$ cat config.mk
export PLATFORM = ihp-sg13g2
export DESIGN_NAME = mux_scan_serializer
export DESIGN_NICKNAME = d
export VERILOG_FILES = /design/src/rtl/mux_scan_serializer_pkg.sv /design/src/rtl/mux_scan_serializer_multiplexer4x1.sv /design/src/rtl/mux_scan_serializer.sv
export SDC_FILE = /design/constraint.sdc
export NUM_CORES = 1
export LEC_CHECK = 0
export BUFFER_PORTS_ARGS = -buffer_cell sg13g2_buf_2
export CAP_MARGIN = 10
export CORE_AREA = 25 25 88 91
export CTS_BUF_LIST = sg13g2_buf_8
export CTS_CLUSTER_DIAMETER = 80
export DETAILED_ROUTE_END_ITERATION = 10
export DIE_AREA = 0 0 113 116
export GPL_TIMING_DRIVEN = 0
export HOLD_SLACK_MARGIN = 0.05
export PLACE_DENSITY = 0.3
export SLEW_MARGIN = 20
export SYNTH_ARGS = -nofsm -noshare
export SYNTH_HDL_FRONTEND = slang
export SYNTH_SLANG_ARGS = --single-unit
$ cat constraint.sdc
create_clock -name clk -period 1.1 [get_ports clk]
set_clock_uncertainty 0.15 [all_clocks]
set_input_delay 0.055 -clock clk [delete_from_list [all_inputs] [get_ports clk]]
set_output_delay 0.055 -clock clk [all_outputs]
set_load 0.05 [all_outputs]
$ cat src/rtl/mux_scan_serializer_pkg.sv
// Shared types and constants for the 4-bit mux-scan serializer.
package mux_scan_serializer_pkg;

  typedef enum logic [1:0] {
    IDLE  = 2'd0,
    SHIFT = 2'd1,
    PAR   = 2'd2
  } state_t;

  localparam logic [1:0] SEL_FIRST_LSB = 2'd0;
  localparam logic [1:0] SEL_LAST_LSB  = 2'd3;
  localparam int         WORD_W        = 4;

  function automatic logic even_parity(input logic [WORD_W-1:0] w);
    return ^w;
  endfunction

endpackage

$ cat src/rtl/mux_scan_serializer_multiplexer4x1.sv
// 4:1 bit multiplexer: picks w[sel] combinationally.
module multiplexer4x1
  import mux_scan_serializer_pkg::*;
(
  input  logic [WORD_W-1:0] w,
  input  logic [1:0]        sel,
  output logic              y
);

  always_comb begin
    y = w[0];
    case (sel)
      2'd0: y = w[0];
      2'd1: y = w[1];
      2'd2: y = w[2];
      2'd3: y = w[3];
      default: y = w[0];
    endcase
  end

endmodule

$ cat src/rtl/mux_scan_serializer.sv
// Parallel-to-serial converter: a word register scanned by a select counter through a 4:1 mux.
// Optional trailing even-parity bit when MUX_SCAN_PARITY_EN is defined.
module mux_scan_serializer
  import mux_scan_serializer_pkg::*;
#(
  parameter bit LSB_FIRST = 1'b1
) (
  input  logic              clk,
  input  logic              rst_n,
  input  logic              in_valid,
  output logic              in_ready,
  input  logic [WORD_W-1:0] in_data,
  output logic              ser_out,
  output logic              ser_valid,
  input  logic              ser_ready,
  output logic              ser_last,
  output logic              busy
);

  localparam logic [1:0] SEL_START = LSB_FIRST ? SEL_FIRST_LSB : SEL_LAST_LSB;
  localparam logic [1:0] SEL_FINAL = LSB_FIRST ? SEL_LAST_LSB  : SEL_FIRST_LSB;

  state_t            state, state_nxt;
  logic [WORD_W-1:0] word, word_nxt;
  logic [1:0]        sel, sel_nxt;
  logic              mux_bit;
  logic              final_bit;

  function automatic logic [1:0] sel_step(input logic [1:0] s);
    return LSB_FIRST ? s + 2'd1 : s - 2'd1;
  endfunction

  multiplexer4x1 u_mux (
    .w   (word),
    .sel (sel),
    .y   (mux_bit)
  );

  assign final_bit = (state == SHIFT) && (sel == SEL_FINAL);
  assign busy      = (state != IDLE);

  always_comb begin
    state_nxt = state;
    sel_nxt   = sel;
    word_nxt  = word;
    in_ready  = 1'b0;
    ser_valid = 1'b0;
    ser_last  = 1'b0;
    ser_out   = mux_bit;
    case (state)
      IDLE: in_ready = 1'b1;
      SHIFT: begin
        ser_valid = 1'b1;
`ifdef MUX_SCAN_PARITY_EN
        if (ser_ready) begin
          if (final_bit) begin
            state_nxt = PAR;
            sel_nxt   = SEL_START;
          end else begin
            sel_nxt = sel_step(sel);
          end
        end
`else
        ser_last = final_bit;
        // Final bit with downstream ready frees the word slot for a zero-bubble reload.
        in_ready = final_bit && ser_ready;
        if (ser_ready) begin
          if (final_bit) begin
            state_nxt = IDLE;
            sel_nxt   = SEL_START;
          end else begin
            sel_nxt = sel_step(sel);
          end
        end
`endif
      end
`ifdef MUX_SCAN_PARITY_EN
      PAR: begin
        ser_valid = 1'b1;
        ser_last  = 1'b1;
        ser_out   = even_parity(word);
        in_ready  = ser_ready;
        if (ser_ready) state_nxt = IDLE;
      end
`endif
      default: state_nxt = IDLE;
    endcase
    // Acceptance overrides the end-of-word return to IDLE.
    if (in_valid && in_ready) begin
      word_nxt  = in_data;
      sel_nxt   = SEL_START;
      state_nxt = SHIFT;
    end
  end

  always_ff @(posedge clk or negedge rst_n) begin
    if (!rst_n) begin
      state <= IDLE;
      word  <= '0;
      sel   <= SEL_START;
    end else begin
      state <= state_nxt;
      word  <= word_nxt;
      sel   <= sel_nxt;
    end
  end

endmodule
* Yosys cells after proc, flatten, opt, wreduce, memory -nomap -nowiden
Index checks and enable logic that the tools add are counted.
** Storage, ports and cells
- Logic and storage cells :: 33
- Bits of input ports :: 8
- Flip-flop bits (word level) :: 8
** Cells by class
- Add/subtract/negate cells :: 1
- Equality and inequality tests :: 7
- Multiplexer cells :: 12
- Reduce and logical (&&, ||, !) cells :: 10
** Operator list (count)
- $mux W2 :: 7
- $ne A3 B2 Y1 const B :: 2
- $reduce_bool A2 Y1 :: 3
- $eq A2 B1 Y1 const B :: 2
- $eq A2 B2 Y1 const B :: 2
- $logic_not A2 Y1 :: 2
- $pmux W1 S4 :: 1
- $pmux W2 S2 :: 1
- $logic_and A1 B1 Y1 :: 3
- $reduce_and A3 Y1 :: 1
- $add A2 B1 Y2 const B :: 1
- $mux W1 :: 2
- $ne A2 B2 Y1 const B :: 1
- $pmux W1 S2 :: 1
- $reduce_and A2 Y1 :: 1

* Longest topological paths before layout
- Word-level depth :: 7
- Gate-level depth with buffers :: 3

* By module
A second synthesis with hierarchy kept.
** Unflattened totals
- Cell total of the unflattened synthesis :: 29
- Area total of the unflattened synthesis :: 600.6 sq um
** Modules (own cells, without submodules)
- mux_scan_serializer :: sequential area each 342.9 sq um, cells each 28, times used 1, area an instance 562.5 sq um
- multiplexer4x1 :: sequential area each 0.0 sq um, cells each 1, times used 1, area an instance 38.1 sq um

* Worst setup path before layout
OpenSTA, ideal clock, no wires.
- Kind :: register to register
- Start :: reg state[0]
- End :: reg state[0]
- Slack :: -0.005 ns
- Cell stages (with the launch flop) :: 3
- Period minus slack after synthesis :: 1.105 ns
- Arrival :: 0.823 ns
- Path buffers :: 0
- Cell sequence :: dfrbpq_1 > nand2_1 > nand2_1
** Between the ends
- Cells in the longest elaborated chain, start to end :: 7
- Elaborated cells between the ends (all ways) :: 12
** RTL lines
- start, declared :: RTL line mux_scan_serializer.sv:23 : state_t state, state_nxt;
- start signal, assigned :: RTL line mux_scan_serializer.sv:102 : state <= state_nxt;
- $eq A2 B1 Y1 :: RTL line mux_scan_serializer.sv:39, mux_scan_serializer.sv:50
- $logic_and A1 B1 Y1 :: RTL line mux_scan_serializer.sv:39 : assign final_bit = (state == SHIFT) && (sel == SEL_FINAL);
- $logic_and A1 B1 Y1 :: RTL line mux_scan_serializer.sv:66 : in_ready = final_bit && ser_ready;
- $pmux W1 S2 * :: RTL line mux_scan_serializer.sv:50 : case (state)
- via in_ready :: RTL line mux_scan_serializer.sv:11 : output logic in_ready,
- $logic_and A1 B1 Y1 * :: RTL line mux_scan_serializer.sv:89 : if (in_valid && in_ready) begin
- $ne A3 B2 Y1 (no source line) or $ne A2 B2 Y1 (tied branches)
- $reduce_and A3 Y1 (no source line)
Mark *: on every way through the listed nets, which the timed path passes. The rest lies on a longest branch.
A chain may end at the register's enable or synchronous reset.

* Worst setup path after layout
- Start :: reg sel[1]
- End :: reg word[3]
** Between the ends
- Cells in the longest elaborated chain, start to end :: 5
** RTL lines
- start, declared :: RTL line mux_scan_serializer.sv:25 : logic [1:0] sel, sel_nxt;
- start signal, assigned :: RTL line mux_scan_serializer.sv:104 : sel <= sel_nxt;
- $eq A2 B2 Y1 :: RTL line mux_scan_serializer.sv:39
- $logic_and A1 B1 Y1 :: RTL line mux_scan_serializer.sv:39
- $logic_and A1 B1 Y1 :: RTL line mux_scan_serializer.sv:66
- $pmux W1 S2 :: RTL line mux_scan_serializer.sv:50
- $logic_and A1 B1 Y1 :: RTL line mux_scan_serializer.sv:89
- end signal, assigned :: RTL line mux_scan_serializer.sv:103 : word <= word_nxt;
- end, declared :: RTL line mux_scan_serializer.sv:24 : logic [WORD_W-1:0] word, word_nxt;
No other way between the ends.

==> metrics.yaml <==
finalNetCount: 60
p_total_w: 0.00127
rsz0062_at_grt: "no"
worst_slew_margin_rel_pct: 93.5
drt-initial-drc-count: 5
drive_above_1_share_pct: 37.3
cts.sinks: 7
drv_fanout: 0
crit_end: "word[3]$_DFFE_PN0P_"
ant_nets: 0
ios: 13
synthToLayoutAreaGrowth_pct: 51.2
yosys_register_bits: 7
r2r-end: "word[3]$_DFFE_PN0P_"
synthTopCellsByArea: "dfrbpq_1 57%, mux2_1 12%, mux4_1 6.4%"
r2r_cells: 3
critPathMaxFanout: 5
antenna_found_initial: 0
period_needed_ns: 1.02
fmax_ghz: 0.982
cp-end-kind: "register"
rows: 17
grt_pass1_wl_um: 1910
leakagePower_nw: 200
critical_path.startpoint: "sel[1]$_DFFE_PN0P_"
path_clk_slew_ns: 0.02
syn_area_per_cell_sq_um: 21.4
maxSlewViolCount: 0
insertion_delay_ns: 0.12
portBuffers: 12
synth_top_area_cell: "dfrbpq_1"
max_slew.worst_pin.slew_ns: 0.163
clock-root-buffer: "buf_8"
place_congestion: 0.502
vias_per_cell: 5.08
grt_pass1_vias: 301
crit_type: "reg -> reg"
min_path_type: "in -> reg"
die_w_um: 113
routed_wl_um: 1260
cp.arrival_ns: 0.87
taps: 0
initial_core_util_pct: 14.9
final_hold_viol_count: 0
vias: 259
syn_nets: 36
dieArea_sq_um: 13100
seq_area_frac_synth_pct: 57.3
dr.pass1.iters: 2
synth_cells: 28
core_region_area_sq_um: 4010
fin_crit_sh_pct: 92.6
wl_per_cell_um: 24.6
cts_tree: "done"
n_antenna_cell: 0
powerDensity_nw_per_um2: 1410
cap_violations: 0
grt_overflow: 0
dpl.hpwl_um: 996
ys_types: 13
postCtsSetupRepairBufs: 0
tns_ns: 0
reg2reg_from: "sel[1]$_DFFE_PN0P_"
crit_path_start_kind: "register"
numCtsBuffers: 3
ir_worst_vdd_uv: 4590
cp.required_ns: 0.95
yosys.area.top_type_share_pct: 57.3
syn_area_sq_um: 599
cts_buffer_depth: 2
htreeDepth: 1
grt_use_total_pct: 1.49
die_h_um: 116
grt_max_degree: 9
ys_warn_count: 1
status: "finished clean"
r2r_slack_ns: 0.08
setup_viol: 0
drcViolationCount: 0
[worst max-delay path: stages, from the launching register on]
cell,delay (ns)
dfrbpq_2,0.22
nand3_1,0.15
a21oi_2,0.18
mux2_1,0.20
[kinds of logic after synthesis]
| logic type | Yosys count | synth area share [%] |
|---|---|---|
| xor gates and xnor gates | 2 | 4.85 |
| muxes | 5 | 18.5 |
| AOI/OAI and AO/OA | 3 | 5.75 |
| buffers and inverters | 4 | 3.94 |
| DFF | 7 | 57.3 |
| and+or+nand+nor | 7 | 9.70 |
[routing by layer]
layer	up-vias	wire (um)	global-route usage, %
Metal3	0	766	3.30
Metal2	112	491	2.53
Metal1	147	-	-
Metal4	0	0	0
Metal5	-	0	0
[registers in the layout, summed over array words and instances (netlist names)]
register,count
word,4
sel,2
state,1
[placed cells by master (no fill, tap or decap), drive strengths merged]
master       count
nand2            4
a22oi            1
dlygate4sd3      7
buf             16
nor2             1
mux4             1
inv              4
dfrbpq           7
xor2             2
and3             1
nand3            1
o21ai            1
mux2             4
a21oi            1
[power breakdown]
group          internal, W  total [W]  switching [W]
Sequential        0.000512   0.000584      0.0000724
Combinational     0.000193   0.000411       0.000217
Clock             0.000203   0.000277      0.0000742
[synthesized netlist by cell type (all sizes together)]
| cell | count |
|---|---|
| buf | 1 |
| mux4 | 1 |
| nand2 | 4 |
| a21oi | 1 |
| and3 | 1 |
| xor2 | 2 |
| o21ai | 1 |
| dfrbpq | 7 |
| nor2 | 1 |
| a22oi | 1 |
| mux2 | 4 |
| inv | 3 |
| nand3 | 1 |
[final cells by class]
class,instances,area (sq um)
buffer,1,7.26
clock buffer,3,70.8
clock inverter,1,5.44
fill,287,3100
inverter,3,16.3
multi-input combinational,17,236
sequential,7,347
timing repair buffer,19,223
[repair_timing]
action,in CTS,in global routing
hold buffers,7,0
pin swaps,1,2
gates resized for setup,0,2
endpoints found under the hold margin,14,0
gates cloned,0,0
setup endpoints to repair,1,4
[worst min path at each step]
stage	from	endpoint	slack, ns	depth (start not counted)
after global routing	ser_ready	sel[1]$_DFFE_PN0P_	0.08	4
final	ser_ready	sel[1]$_DFFE_PN0P_	0.06	4
after detailed placement	in_data[0]	word[0]$_DFFE_PN0P_	0.1	2
after global placement	in_data[3]	word[3]$_DFFE_PN0P_	0.1	2
after CTS	ser_ready	sel[1]$_DFFE_PN0P_	0.07	4
after floorplan	rst_n	sel[0]$_DFFE_PN0P_	0.002	0
[through the flow]
step,cells,util (%),area (sq um),setup WS [ns],hold slack (ns)
5_1_grt,51,22.6,905,0.0187,0.0800
2_1_floorplan,28,-,602,0.122,0.00201
6_report,51,22.6,905,0.0813,0.0634
3_5_place_dp,40,17.7,711,0.0118,0.0982
3_3_place_gp,40,17.7,711,0.00327,0.0972
4_1_cts,51,22.5,902,0.0110,0.0666
No activity file was read; power rests on OpenSTA's default activity.
